[src/rtl/ser64_pkg.sv]
`default_nettype none
// +-----------------------------------------------------------------------+
// | Module   : ser64_pkg                                                  |
// | Purpose  : Shared constants for the 64-bit serial register loader:    |
// |            FSM state encodings, default geometry, index widths.       |
// | Ports    : none (package)                                             |
// | Revision : 1.0  initial release                                       |
// +-----------------------------------------------------------------------+
package ser64_pkg;

  // Default register file geometry: 16 registers of 4 bits = 64-bit frame
  localparam int NREG_DEF = 16;
  localparam int NBIT_DEF = 4;

  // Index widths for the default geometry
  localparam int RW = $clog2(NREG_DEF);
  localparam int BW = $clog2(NBIT_DEF);

  // Loader FSM state encodings
  localparam logic [1:0] S_IDLE = 2'd0;
  localparam logic [1:0] S_RECV = 2'd1;
  localparam logic [1:0] S_DONE = 2'd2;

endpackage : ser64_pkg
`default_nettype wire

[src/rtl/ser64_loader_rf16x4.sv]
`default_nettype none
// +-----------------------------------------------------------------------+
// | Module   : rf16x4                                                     |
// | Purpose  : NREG x NBIT register file, one synchronous write port and  |
// |            one combinational read port, asynchronous clear.           |
// | Ports    : tick_i     clock, rising edge                              |
// |            clr_i      asynchronous active-high clear (all entries 0)  |
// |            we_i       write enable                                    |
// |            wa_i       write address                                   |
// |            wd_i       write data                                      |
// |            rd_addr_i  read address                                    |
// |            rd_data_o  combinational read data (old value on a         |
// |                       same-cycle write, no bypass)                    |
// | Revision : 1.0  initial release                                       |
// +-----------------------------------------------------------------------+
module rf16x4
  import ser64_pkg::*;
#(
  parameter int NREG = NREG_DEF,
  parameter int NBIT = NBIT_DEF
) (
  input  logic                    tick_i,
  input  logic                    clr_i,
  input  logic                    we_i,
  input  logic [$clog2(NREG)-1:0] wa_i,
  input  logic [NBIT-1:0]         wd_i,
  input  logic [$clog2(NREG)-1:0] rd_addr_i,
  output logic [NBIT-1:0]         rd_data_o
);

  logic [NBIT-1:0] mem_q [NREG];

  always_ff @(posedge tick_i or posedge clr_i) begin
    if (clr_i) begin
      for (int i = 0; i < NREG; i++) begin
        mem_q[i] <= '0;
      end
    end else if (we_i) begin
      mem_q[wa_i] <= wd_i;
    end
  end

  // Read reflects the stored array only, so a colliding write shows up
  // one cycle later.
  assign rd_data_o = mem_q[rd_addr_i];

endmodule : rf16x4
`default_nettype wire

[src/rtl/ser64_loader.sv]
`default_nettype none
// +-----------------------------------------------------------------------+
// | Module   : ser64_loader                                               |
// | Purpose  : Receives a 64-bit serial frame (bit index fastest, then    |
// |            register index) and deposits it into a 16 x 4 register     |
// |            file. Stream bit k lands in reg[k/NBIT] bit k%NBIT.        |
// | Ports    : tick_i        clock, rising edge                           |
// |            clr_i         asynchronous active-high reset               |
// |            start_i       one-cycle pulse, begins/restarts a frame     |
// |            sdi_i         serial data bit                              |
// |            sdi_vld_i     qualifier, one bit consumed per high cycle   |
// |            rd_addr_i     read port register index                     |
// |            rd_data_o     combinational read of reg[rd_addr_i]         |
// |            rg_a_o        register index of the next bit               |
// |            bit_a_o       bit index of the next bit                    |
// |            busy_o        high while receiving                         |
// |            frame_done_o  one-cycle pulse after the last bit           |
// |            ovr_o         sticky error: bit offered outside a frame    |
// | Revision : 1.0  initial release                                       |
// +-----------------------------------------------------------------------+
module ser64_loader
  import ser64_pkg::*;
#(
  parameter int NREG = NREG_DEF,
  parameter int NBIT = NBIT_DEF
) (
  input  logic                    tick_i,
  input  logic                    clr_i,
  input  logic                    start_i,
  input  logic                    sdi_i,
  input  logic                    sdi_vld_i,
  input  logic [$clog2(NREG)-1:0] rd_addr_i,
  output logic [NBIT-1:0]         rd_data_o,
  output logic [$clog2(NREG)-1:0] rg_a_o,
  output logic [$clog2(NBIT)-1:0] bit_a_o,
  output logic                    busy_o,
  output logic                    frame_done_o,
  output logic                    ovr_o
);

  localparam int RWL = $clog2(NREG);
  localparam int BWL = $clog2(NBIT);
  localparam int CW  = RWL + BWL;

  localparam logic [CW-1:0]  CNT_LAST = {CW{1'b1}};
  localparam logic [BWL-1:0] BIT_LAST = {BWL{1'b1}};

  logic [1:0]      state_q, state_d;
  logic [CW-1:0]   cnt_q, cnt_d;     // {register index, bit index}
  logic [NBIT-1:0] asm_q, asm_d;     // nibble under assembly
  logic            ovr_q, ovr_d;

  logic [NBIT-1:0] nib_w;            // assembly nibble with current sdi merged
  logic            take_w;           // a stream bit is consumed this cycle
  logic            we_w;             // completed nibble written this cycle
  logic            ovr_set_w;

  // ---------------------------------------------------------------------
  // FSM: state register
  // ---------------------------------------------------------------------
  always_ff @(posedge tick_i or posedge clr_i) begin
    if (clr_i) begin
      state_q <= S_IDLE;
    end else begin
      state_q <= state_d;
    end
  end

  // ---------------------------------------------------------------------
  // FSM: next state
  // ---------------------------------------------------------------------
  always_comb begin
    state_d = state_q;
    case (state_q)
      S_IDLE: begin
        if (start_i) state_d = S_RECV;
      end
      S_RECV: begin
        // A restart keeps us in RECV and takes precedence over the last bit
        if (!start_i && sdi_vld_i && (cnt_q == CNT_LAST)) state_d = S_DONE;
      end
      S_DONE: begin
        state_d = start_i ? S_RECV : S_IDLE;
      end
      default: state_d = S_IDLE;
    endcase
  end

  // ---------------------------------------------------------------------
  // FSM: outputs
  // ---------------------------------------------------------------------
  always_comb begin
    busy_o       = (state_q == S_RECV);
    frame_done_o = (state_q == S_DONE);
    take_w       = busy_o && sdi_vld_i && !start_i;
    we_w         = take_w && (cnt_q[BWL-1:0] == BIT_LAST);
  end

  // ---------------------------------------------------------------------
  // Counter, assembly nibble and overrun flag
  // ---------------------------------------------------------------------
  assign ovr_set_w = sdi_vld_i && (state_q != S_RECV);

  always_comb begin
    nib_w                 = asm_q;
    nib_w[cnt_q[BWL-1:0]] = sdi_i;
    cnt_d                 = cnt_q;
    asm_d                 = asm_q;
    if (start_i) begin
      // Restart discards the partial nibble; the current sdi is ignored
      cnt_d = '0;
      asm_d = '0;
    end else if (take_w) begin
      // Single combined counter: wraps to 0 after the last bit
      cnt_d = cnt_q + CW'(1);
      asm_d = we_w ? '0 : nib_w;
    end
    ovr_d = start_i ? 1'b0 : (ovr_q | ovr_set_w);
  end

  always_ff @(posedge tick_i or posedge clr_i) begin
    if (clr_i) begin
      cnt_q <= '0;
      asm_q <= '0;
      ovr_q <= 1'b0;
    end else begin
      cnt_q <= cnt_d;
      asm_q <= asm_d;
      ovr_q <= ovr_d;
    end
  end

  assign rg_a_o  = cnt_q[CW-1:BWL];
  assign bit_a_o = cnt_q[BWL-1:0];
  assign ovr_o   = ovr_q;

  // ---------------------------------------------------------------------
  // Register file
  // ---------------------------------------------------------------------
  rf16x4 #(
    .NREG (NREG),
    .NBIT (NBIT)
  ) u_rf (
    .tick_i    (tick_i),
    .clr_i     (clr_i),
    .we_i      (we_w),
    .wa_i      (rg_a_o),
    .wd_i      (nib_w),
    .rd_addr_i (rd_addr_i),
    .rd_data_o (rd_data_o)
  );

endmodule : ser64_loader
`default_nettype wire
[config.mk]
export PLATFORM = ihp-sg13g2
export DESIGN_NAME = ser64_loader
export DESIGN_NICKNAME = d
export VERILOG_FILES = /design/src/rtl/ser64_pkg.sv /design/src/rtl/ser64_loader_rf16x4.sv /design/src/rtl/ser64_loader.sv
export SDC_FILE = /design/constraint.sdc
export NUM_CORES = 1
export LEC_CHECK = 0
export BUFFER_PORTS_ARGS = -buffer_cell sg13g2_buf_4
export CELL_PAD_IN_SITES_DETAIL_PLACEMENT = 1
export CELL_PAD_IN_SITES_GLOBAL_PLACEMENT = 1
export CORE_ASPECT_RATIO = 1.5
export CORE_MARGIN = 17
export CORE_UTILIZATION = 57
export CTS_BUF_LIST = sg13g2_buf_8
export DETAILED_ROUTE_END_ITERATION = 7
export GPL_TIMING_DRIVEN = 0
export PLACE_DENSITY_LB_ADDON = 0.2
export SYNTH_ARGS = -nofsm -noshare
export SYNTH_HDL_FRONTEND = slang
export SYNTH_SLANG_ARGS = --single-unit
[constraint.sdc]
create_clock -name tick_i -period 4 [get_ports tick_i]
set_input_delay 0.6 -clock tick_i [delete_from_list [all_inputs] [get_ports tick_i]]
set_output_delay 0.6 -clock tick_i [all_outputs]
set_load 0.005 [all_outputs]
; Word-level counts from Yosys, hierarchy flattened
; Index checks and enable logic that the tools add are counted.
[totals]
inputBits = 9
output_inout_bits = 13
ff_bits = 77
rom_bits = 0
n_memories = 0
wordCells = 67
latch_bits = 0
ram_bits = 0
[classes]
n_shift = 0
n_div = 0
n_addsub = 1
order_cmp = 5
n_eq_ne = 7
n_reduce_logical = 12
bitwise = 3
n_mul = 0
muxes = 19
[op_table]
columns = op, count
row1 = bitwise mux 64 bit, 1
row2 = two-way mux 4 bit, 6
row3 = binary-select mux 4 bit (select 4 bit), 1
row4 = demux 4 bit (select 4 bit), 1
row5 = two-way mux 6 bit, 2
row6 = greater-or-equal comparator 5 bit (second input constant), 2
row7 = NOT 4 -> 5 bit, 2
row8 = logical AND 1 bit, 8
row9 = adder 6 x 1 -> 6 bit (second input constant), 1
row10 = equality test 6 bit (second input constant), 1
row11 = one-hot mux 2 bit (3 select lines), 1
row12 = less-than comparator 5 x 1 -> 1 bit (second input constant), 1
row13 = bitwise mux 4 bit, 1
row14 = equality test 2 bit (second input constant), 2
row15 = two-way mux 2 bit, 2
row16 = inequality test 2 x 1 -> 1 bit (second input constant), 2
row17 = less-than comparator 2 x 3 -> 1 bit (second input constant), 1
row18 = two-way mux 1 bit, 3
row19 = demux 1 bit (select 2 bit), 1
row20 = equality test 2 x 1 -> 1 bit (second input constant), 1
row21 = greater-or-equal comparator 2 x 1 -> 1 bit (second input constant), 1
row22 = logical NOT 2 bit, 1
row23 = inequality test 2 bit (second input constant), 1
row24 = AND reduction 2 bit, 1
row25 = other kinds (3), 3

; Longest topological paths before layout
; Gate-level depths: netlist of the first run.
[depth]
ltp_word = 8
depth_mapped = 7
depth_no_buf = 4

; Modules after synthesis
; Synthesis of the first run repeated with hierarchy kept, for this count alone.
[unflattened]
cells_unflattened = 276
hier_area_um2 = 6753.0
[by_module_without_submodules]
columns = module, seq_area_each_um2, area_per_inst_um2, cells_per_inst, n_inst
row1 = rf16x4, 3135.3, 5434.0, 195, 1
row2 = ser64_loader, 636.9, 1319.1, 81, 1

; Least setup slack after synthesis of the first run
; OpenSTA, ideal clock, no wires.
[synth_path]
kind = input to output
start = input rd_addr_i[0]
end = output rd_data_o[2]
path_stages = 5
n_path_buf = 2
arrival_ps = 1350
required_time_ps = 3400
setup_slack_ps = 2050
path_cell_list = buf_2 buf_4 mux4_1 a22oi_1 nand3_1
[synth_between]
elab_chain_len = 4
[synth_rtl]
columns = element, line
row1 = start: declaration, ser64_loader.sv:32  ; input logic [$clog2(NREG)-1:0] rd_addr_i,
row2 = NOT 4 -> 5 bit (not written as such), ser64_loader_rf16x4.sv:45  ; assign rd_data_o = mem_q[rd_addr_i];
row3 = binary-select mux 4 bit (select 4 bit), ser64_loader_rf16x4.sv:45
row4 = two-way mux 4 bit (not written as such) (2 in a row), ser64_loader_rf16x4.sv:45
row5 = end: declaration, ser64_loader.sv:33  ; output logic [NBIT-1:0] rd_data_o,
; Every way passes these cells. The select of a mux whose other input is x is not followed.

; Worst setup path after layout of the first run
[layout_path]
start = input rd_addr_i[2]
end = output rd_data_o[2]
; Same word-level chain as after synthesis.

==> metrics.md, run 1 <==
| Metric | Value |
|---|---|
| Status | `finished with violations` |
| Failing checks | `fanout limit` |
| Setup bufs post-CTS | `0` |
| Rows | `34` |
| Type of the most critical hold path | `reg2reg` |
| Area contributors post-synth | `dfrbpq_1, mux2_1, mux4_1` |
| Slowest stage delay, CP | `0.30 ns` |
| Seq cells post-synth | `77` |
| Syn-to-layout area delta | `12.6%` |
| Max Cap Viol | `0` |
| Share of cells above drive strength 1 | `17.9%` |
| Drt pass-1 iters | `4` |
| Fin area | `7610 µm²` |
| Leak pwr | `255 nW` |
| Die area | `20600 µm²` |
| Clock Latency Late Sink | `0.23 ns` |
| Largest net degree at the start of global routing | `17` |
| Gate Count Post-Synth | `280` |
| CTS root buffer | `buf_8` |
| Critical path capture point type | `output port` |
| Largest area contributor in the netlist | `dfrbpq_1` |
| CTS Buf Count | `17` |
| Wire per inst | `35.2 µm` |
| Post-synthesis sequential area ratio | `55.8%` |
| I/O pin count | `22` |
| WP data required | `3.40 ns` |
| Slew Viols, Final | `0` |
| Post-synth net total | `289` |
| Non-Filler Instances | `341` |
| Top-area cell type share of the netlist area | `55.8%` |
| Placed cell count | `321` |
| Critical path's slowest cell | `buf_1` |
| Worst path most repeated cell | `buf_1` |
| Vias in the first global route | `2601` |
| Final Critical Period | `2.53 ns` |
| RSZ-0062 raised after global routing | `false` |
| CTS tree | `built` |
| Die W | `123 µm` |
| Yosys cell types | `30` |
| Initial antenna violation count | `0` |
| Slew headroom | `84.7%` |
| Max FO, Critical Path | `8` |
| Tapcell Cnt | `0` |
| Post-DP Area | `7190 µm²` |
| Critical Path AT | `1.93 ns` |
| Synth warnings | `1` |
| DRC Markers | `0` |
| Avg Vias per Cell | `6.87` |
| GP Congestion | `0.476` |
| Synthesized area | `6760 µm²` |
| CP cell instances | `buf_1 -> buf_2 -> buf_1 -> mux4_1 -> a22oi_1 -> nand3_1 -> buf_4` |
| PortBufs | `19` |
| Global-route wire length before repair | `19200 µm` |
| Pins over their fanout limit | `1` |
| Ant. Diodes | `0` |
| Initial Util | `59.5%` |
| Final setup vio count | `0` |
| Clock Skew | `0.00402 ns` |
| Count leader, synth | `dfrbpq_1` |
| Residual antenna-violating net count after detailed routing | `0` |
| Gr ovfl total | `0` |
| Syn avg cell area | `24.1 µm²` |
| DP HPWL | `9230 µm` |
| Top cells by count, synth | `dfrbpq_1, mux2_1, mux4_1` |
| CTS clk-pin slew, worst paths | `0.03 ns` |
| CTS max path bufs | `2` |
| WL final | `12000 µm` |
| Sink Count | `77` |
| Crit path kind | `in2out` |
| Hold_buf cts | `0` |
| Fmax | `395 MHz` |
| Detailed Route Iter0 Violations | `135` |
| Post-CTS sizing | `0` |
| Setup TNS | `0 ns` |
| CP Launch Type | `input port` |
| Die H | `167 µm` |
| Max H-tree Level | `4` |
| DR vias | `2341` |
| All-Layer GR Usage | `8.73%` |
| Core area | `11400 µm²` |
| Hold Fails Final Rpt | `0` |
| Period Utilization, post-route | `63.3%` |
| Primary FF master, synth | `dfrbpq_1` |
| Worst slew pin tran | `0.383 ns` |
| Max IR drop VDD | `1.11 mV` |
| Power density over cell area | `215 nW/µm²` |
| Number of nets in the layout | `349` |
## final timing paths
| path | cells after the start | slack [ns] | endpoint | startpoint |
|---|---|---|---|---|
| min reg2reg | 2 | 0.29 | asm_q[3] | asm_q[3] |
| min | 2 | 0.29 | asm_q[3] | asm_q[3] |
| max | 7 | 1.47 | rd_data_o[2] | rd_addr_i[2] |
| max reg2reg | 9 | 2.43 | u_rf.mem_q[43] | cnt_q[1] |
| max in group asynchronous | 5 | 2.66 | u_rf.mem_q[17] | clr_i |
| min in group asynchronous | 3 | 0.83 | u_rf.mem_q[29] | clr_i |
## power breakdown
part           switching, mW  internal [mW]
combinational         0.0424         0.0371
clock                  0.196          0.311
sequential           0.00378           1.05
## worst max-delay path: cells and delay by family
kind	cells	cell delay [ns]
AO/OA/AOI/OAI	1	0.14
multiplexers	1	0.21
AND/OR/NAND/NOR	1	0.12
buffers and inverters	4	0.86
## layout make-up
class                   instances  area, µm²
flip-flops and latches         77       3770
fillers                       615       3740
multi-input cells             174       2720
repair buffers                 41        435
clock buffers                  17        401
plain buffers                  24        241
inverters                       5       27.2
clock inverters                 3       16.3
## placed cells by master (no fill, tap or decap), types with 8 or more instances in the layout
cell type / count
buf_1: 32
buf_4: 24
or2_1: 10
nor2b_1: 9
mux2_1: 67
nor2_1: 14
buf_8: 18
dfrbpq_1: 77
buf_2: 8
nand3_1: 9
mux4_1: 16
inv_1: 8
## cells by family after synthesis
kind of cell	count (synthesis)	synth area share (%)
and+or+nand+nor	75	10.4
muxes	83	27.0
xor gates and xnor gates	6	1.29
AOI/OAI and AO/OA	10	1.53
DFF	77	55.8
buffers and inverters	29	3.97
## flip-flops by register name, summed over array words and instances, names as in the netlist
name and cells:
u_rf.mem_q 64, state_q 2, ovr_o 1, asm_q 4
cnt_q 6
## layer usage
| layer | track usage, % | routed length, µm | vias up | part of all wire, % |
|---|---|---|---|---|
| Metal3 | 11.6 | 4570 | 35 | 38 |
| Metal4 | 0.432 | 296 | 0 | 2.5 |
| Metal2 | 24.7 | 7150 | 1106 | 59 |
| Metal5 | 0 | 0 | - | 0 |
| Metal1 | - | - | 1200 | - |
## metrics by stage
stage | utilization [%] | power, mW | worst slack [ns] | hold WS, ns
global placement | 62.0 | 1.14 | 1.38 | 0.275
detailed placement | 63.4 | 1.14 | 1.47 | 0.275
finish | 67.0 | 1.64 | 1.47 | 0.285
CTS | 67.0 | 1.65 | 1.46 | 0.285
floorplan | - | 1.11 | 1.85 | 0.258
global route | 67.0 | 1.68 | 1.38 | 0.307
(Power assumes the default switching activity.)
==> run 2, diff against run 1 <==
Settings changed: ABC_AREA set to 1, CORE_UTILIZATION 57 to 49.
Clock period 4 ns to 2.4 ns, I/O delays scaled along.
==> run 2 against run 1 <==
Net effect:
- the run still ends with fanout limit unresolved
- clock power increased by 69%
- wire length increased by 42%
- power increased by 82%
- first-iteration DRC count increased by 46%
- setup slack got worse by 1.2 ns
- critical path depth increased by 6
- critical endpoint unchanged
- critical path type unchanged
- clock skew increased by 0.0024 ns
- final area increased by 9.9%
- via count increased by 58%
- largest cell class unchanged
- clock-buffer cell count unchanged
- sequential share of layout area decreased by 4.5 points
==> metrics.md, run 2 <==
| Metric | Value |
|---|---|
| WL final | `17000 µm` |
| Drt pass-1 iters | `4` |
| Count leader, synth | `nand2_1` |
| CTS tree | `built` |
| Post-synthesis sequential area ratio | `50.6%` |
| Tapcell Cnt | `0` |
| CTS Buf Count | `17` |
| Pins over their fanout limit | `1` |
| DRC Markers | `0` |
| DP HPWL | `13300 µm` |
| PortBufs | `16` |
| Area contributors post-synth | `dfrbpq_1, nand2_1, nand3_1` |
| Top-area cell type share of the netlist area | `50.6%` |
| GP Congestion | `0.486` |
| Status | `finished with violations` |
| Primary FF master, synth | `dfrbpq_1` |
| Avg Vias per Cell | `6.12` |
| CTS clk-pin slew, worst paths | `0.03 ns` |
| Synthesized area | `7460 µm²` |
| Reg area | `3770 µm²` |
| Failing checks | `fanout limit` |
| Post-synth net total | `540` |
| Die area | `24900 µm²` |
| Setup slack after layout | `0.222 ns` |
| Gate Count Post-Synth | `531` |
| Commonest cells after routing, fill and taps aside | `nand2_1, dfrbpq_1, nand3_1, buf_1, inv_1` |
| Leak pwr | `375 nW` |
| Power density over cell area | `357 nW/µm²` |
| Max reg flops | `64` |
| Hold_buf cts | `0` |
| Max H-tree Level | `4` |
| I/O pin count | `22` |
| All-Layer GR Usage | `9.93%` |
| DR vias | `3691` |
| Clock Skew | `0.00642 ns` |
| Max FO, Critical Path | `8` |
| Hold Fails Final Rpt | `0` |
| Most flops, register | `u_rf.mem_q` |
| Die H | `185 µm` |
| Vias in the first global route | `3821` |
| Period Utilization, post-route | `90.8%` |
| Top cells by count, synth | `nand2_1, dfrbpq_1, nand3_1` |
| Global-route wire length before repair | `26300 µm` |
| Crit path kind | `in2out` |
| Syn-to-layout area delta | `12.2%` |
| Initial Util | `50.4%` |
| CTS root buffer | `buf_8` |
| Total Power | `2.98 mW` |
| Seq cells post-synth | `77` |
| Slew headroom | `88.7%` |
| Detailed Route Iter0 Violations | `197` |
| Critical Path AT | `1.82 ns` |
| Largest area contributor in the netlist | `dfrbpq_1` |
| Final Critical Period | `2.18 ns` |
| Area of the multi-input gates | `3130 µm²` |
| Commonest non-fill, non-tap cell in the layout | `nand2_1` |
| Max IR drop VDD | `9.85 mV` |
| Synth warnings | `1` |
| Clock Latency Late Sink | `0.23 ns` |
| RSZ-0062 raised after global routing | `false` |
| Max Cap Viol | `0` |
| Core area | `14800 µm²` |
| Fmax | `459 MHz` |
| Sink Count | `77` |
| Top flop regs | `u_rf.mem_q x64, cnt_q x6, asm_q x4` |
| WHS | `0.264 ns` |
| Syn avg cell area | `14.0 µm²` |
| Post-CTS sizing | `0` |
| Setup bufs post-CTS | `0` |
| Final core utilization | `56.6%` |
| DP Worst Slack | `0.242 ns` |
| Initial antenna violation count | `0` |
| Yosys cell types | `21` |
| Largest net degree at the start of global routing | `17` |
| Worst slew pin tran | `0.283 ns` |
| Residual antenna-violating net count after detailed routing | `0` |
| Ant. Diodes | `0` |
| WP data required | `2.04 ns` |
| Gr ovfl total | `0` |
| Final setup vio count | `0` |
| Die W | `135 µm` |
| CP Launch Type | `input port` |
| Fillcell total | `1074` |
| Wire per inst | `28.2 µm` |
| Type of the most critical hold path | `in2reg` |
| Slew Viols, Final | `0` |
| Number of nets in the layout | `611` |
| Share of cells above drive strength 1 | `11.6%` |
| Rows | `39` |
| CTS max path bufs | `2` |
| Critical path capture point type | `output port` |
[run 2: report_power, final]
| part | switching (mW) | internal [mW] | total (mW) |
|---|---|---|---|
| registers | 0.0199 | 1.79 | 1.81 |
| logic | 0.222 | 0.0926 | 0.315 |
| clock network | 0.339 | 0.518 | 0.858 |
[run 2: logic make-up (layout without fill, tap and decap cells)]
group	after synthesis	after routing	share of synthesized area, %
buffers and inverters	72	144	7.40
DFF	77	77	50.6
and+or+nand+nor	339	339	36.7
AOI/OAI and AO/OA	43	43	5.31
[run 2: metrics by stage]
| stage | setup TNS, ns | cell area (µm²) | instances |
|---|---|---|---|
| after floorplan | 0 | 7460 | 531 |
| after global placement | -5.76 | 7690 | 547 |
| after detailed placement | 0 | 7950 | 583 |
| after CTS | 0 | 8370 | 603 |
| after global routing | 0 | 8370 | 603 |
| final | 0 | 8370 | 603 |
[run 2: area by class of cell]
cell class / count / share of cell area [%]
sequential: 77 / 45.1
multi-input combinational: 382 / 37.4
timing repair buffer: 52 / 5.90
clock buffer: 17 / 4.79
buffer: 27 / 3.38
inverter: 45 / 3.21
clock inverter: 3 / 0.195
[run 2: routing by layer]
| layer | global-route usage, % | wire length (µm) | part of all wire (%) | up-vias |
|---|---|---|---|---|
| Metal4 | 0.537 | 651 | 3.8 | 5 |
| Metal1 | - | - | - | 1874 |
| Metal3 | 13.8 | 6390 | 38 | 93 |
| Metal2 | 26.8 | 9970 | 59 | 1719 |
| Metal5 | 0 | 21 | 0.12 | - |
[run 2: worst paths after layout]
kind,from,end,slack [ns],cells past startpoint
min,start_i,cnt_q[2],0.26,2
max,rd_addr_i[2],rd_data_o[2],0.22,13
max reg2reg,cnt_q[1],u_rf.mem_q[37],0.70,10
max in group asynchronous,clr_i,u_rf.mem_q[57],1.26,5
min in group asynchronous,clr_i,u_rf.mem_q[59],0.55,3
min reg2reg,asm_q[3],asm_q[3],0.28,1
[run 2: critical path, cell delays in order]
cell and delay [ns]:
buf_2 0.06, buf_1 0.13, inv_1 0.06, buf_2 0.10
buf_1 0.21, buf_2 0.17, buf_1 0.22, nand2b_1 0.10
nand3_1 0.08, nand3_1 0.10, nand3_1 0.05, nand2_1 0.07
buf_4 0.09
==> run 3, diff against run 2 <==
Settings changed: ABC_AREA 1 to unset, CORE_MARGIN 17 to unset, CORE_UTILIZATION 49 to 53.
==> run 3 against run 2 <==
Net effect:
- the flow still finishes with violations (fanout limit)
- setup slack improved by 0.14 ns
- first-iteration DRC count decreased by 54%
- maximum frequency increased by 6.9%
- clock-buffer cell count unchanged
- flip-flop and latch count unchanged
- via count decreased by 36%
- combinational power decreased by 58%
- final area decreased by 9.1%
- largest cell class unchanged
==> metrics.md, run 3 (synthesis results as in run 1) <==
| Metric | Value |
|---|---|
| CTS tree | `built` |
| Final setup vio count | `0` |
| CTS clk-pin slew, worst paths | `0.03 ns` |
| Number of nets in the layout | `348` |
| Commonest non-fill, non-tap cell in the layout | `dfrbpq_1` |
| DP HPWL | `9280 µm` |
| GP Congestion | `0.476` |
| DR vias | `2379` |
| Leak pwr | `328 nW` |
| Internal cell power | `2.33 mW` |
| Psw | `410 µW` |
| Setup crit end | `rd_data_o[2]` |
| Initial antenna violation count | `0` |
| Most flops, register | `u_rf.mem_q` |
| Fin area | `7600 µm²` |
| Max H-tree Level | `4` |
| Final core utilization | `60.9%` |
| Wire per inst | `35.9 µm` |
| Largest net degree at the start of global routing | `17` |
| Die H | `173 µm` |
| Post-CTS sizing | `0` |
| Seq pwr share | `64.1%` |
| DRC Markers | `0` |
| I/O pin count | `22` |
| WP data required | `2.04 ns` |
| Total Power | `2.74 mW` |
| Gr ovfl total | `0` |
| Status | `finished with violations` |
| WL final | `12200 µm` |
| Worst slew pin tran | `0.359 ns` |
| Critical Path AT | `1.68 ns` |
| Clock Latency Late Sink | `0.23 ns` |
| Top flop regs | `u_rf.mem_q x64, cnt_q x6, asm_q x4` |
| Global-route wire length before repair | `19100 µm` |
| Max FO, Critical Path | `8` |
| Crit path kind | `in2out` |
| Placed cell count | `320` |
| Sink Count | `77` |
| RSZ-0062 raised after global routing | `false` |
| Post-DP Area | `7190 µm²` |
| Clock Skew | `0.00462 ns` |
| Die W | `127 µm` |
| Rows | `36` |
| Commonest cells after routing, fill and taps aside | `dfrbpq_1, mux2_1, buf_1, buf_4, buf_8` |
| Avg Vias per Cell | `7.00` |
| DP Worst Slack | `0.358 ns` |
| Fillcell total | `699` |
| DR WL Metal4 | `95 µm` |
| Setup TNS | `0 ns` |
| R2R cell count | `9` |
| Slew headroom | `85.7%` |
| Worst r2r dst | `u_rf.mem_q[63]` |
| Final Critical Period | `2.04 ns` |
| Vias in the first global route | `2613` |
| Die area | `22000 µm²` |
| Critical Path Start | `rd_addr_i[2]` |
| All-Layer GR Usage | `8.30%` |
| Clock network power share | `31.0%` |
| Initial Util | `54.2%` |
| Setup bufs post-CTS | `0` |
| Switching portion of total power | `15.0%` |
| Reg2reg setup slack | `0.79 ns` |
| Syn-to-layout area delta | `12.5%` |
| Core area | `12500 µm²` |
| Logic pwr share | `4.9%` |
| Pins over their fanout limit | `1` |
| PortBufs | `19` |
| Drt pass-1 iters | `4` |
| Ant. Diodes | `0` |
| CTS Buf Count | `17` |
| R2R Path Start | `cnt_q[1]` |
| Period Utilization, post-route | `84.9%` |
| Hold_buf cts | `0` |
| WHS | `0.278 ns` |
| CTS max path bufs | `2` |
| Type of the most critical hold path | `in2reg` |
| Max Cap Viol | `0` |
| Tapcell Cnt | `0` |
| Power density over cell area | `360 nW/µm²` |
| Hold Fails Final Rpt | `0` |
| Fmax | `491 MHz` |
| Metal2 Wirelength | `7240 µm` |
| Share of cells above drive strength 1 | `17.9%` |
| Non-Filler Instances | `340` |
| Residual antenna-violating net count after detailed routing | `0` |
| Setup slack after layout | `0.362 ns` |
| CTS root buffer | `buf_8` |
| Critical path capture point type | `output port` |
| Max reg flops | `64` |
| CP Launch Type | `input port` |
| Detailed Route Iter0 Violations | `91` |
| Metal3 Routed Length | `4870 µm` |
| Slew Viols, Final | `0` |
| Failing checks | `fanout limit` |
| Max IR drop VDD | `3.05 mV` |
==> run 3: cell count changes in the layout (fill, tap and decap cells not counted), sizes merged, moves of 10 or more <==
cell | previous run | this run
a21oi | 18 | 2
nand2 | 215 | 9
mux4 | 0 | 16
nand2b | 21 | 4
o21ai | 24 | 1
inv | 48 | 8
buf | 96 | 81
mux2 | 0 | 67
nand3 | 68 | 9
or2 | 0 | 10
==> run 3: per-layer routing <==
metal / track usage (%) / vias to the layer above / part of all wire (%)
Metal1: - / 1194 / -
Metal2: 22.5 / 1160 / 59
Metal3: 11.6 / 25 / 40
Metal4: 0.187 / 0 / 0.78
Metal5: 0 / - / 0
==> run 3: power by group through the flow <==
stage	logic [mW]	registers [mW]	clock network (mW)
5_1_grt	0.144	1.75	0.917
3_5_place_dp	0.134	1.77	0
6_report	0.133	1.75	0.850
2_1_floorplan	0.0853	1.77	0
3_3_place_gp	0.120	1.78	0
4_1_cts	0.134	1.75	0.863
==> run 3: worst max-delay path, stage by stage <==
cell and delay, ns:
buf_1 0.28, buf_2 0.21, buf_1 0.27, mux4_1 0.21, a22oi_1 0.13, nand3_1 0.12, buf_4 0.09
==> run 3: cell type report <==
| type | instances | area, µm² | share of cell area, % |
|---|---|---|---|
| Multi-Input combinational cell | 174 | 2720 | 35.7 |
| Sequential cell | 77 | 3770 | 49.6 |
| Clock inverter | 3 | 16.3 | 0.215 |
| Buffer | 24 | 241 | 3.17 |
| Timing Repair Buffer | 40 | 428 | 5.63 |
| Inverter | 5 | 27.2 | 0.358 |
| Clock buffer | 17 | 401 | 5.27 |
==> run 3: worst min-delay path by stage <==
stage / from / to / slack [ns] / cells past startpoint
global route: start_i / asm_q[3] / 0.26 / 2
floorplan: asm_q[3] / asm_q[3] / 0.26 / 2
detailed placement: asm_q[3] / asm_q[3] / 0.29 / 2
finish: start_i / asm_q[3] / 0.28 / 2
CTS: start_i / asm_q[3] / 0.27 / 2
global placement: asm_q[3] / asm_q[3] / 0.29 / 2
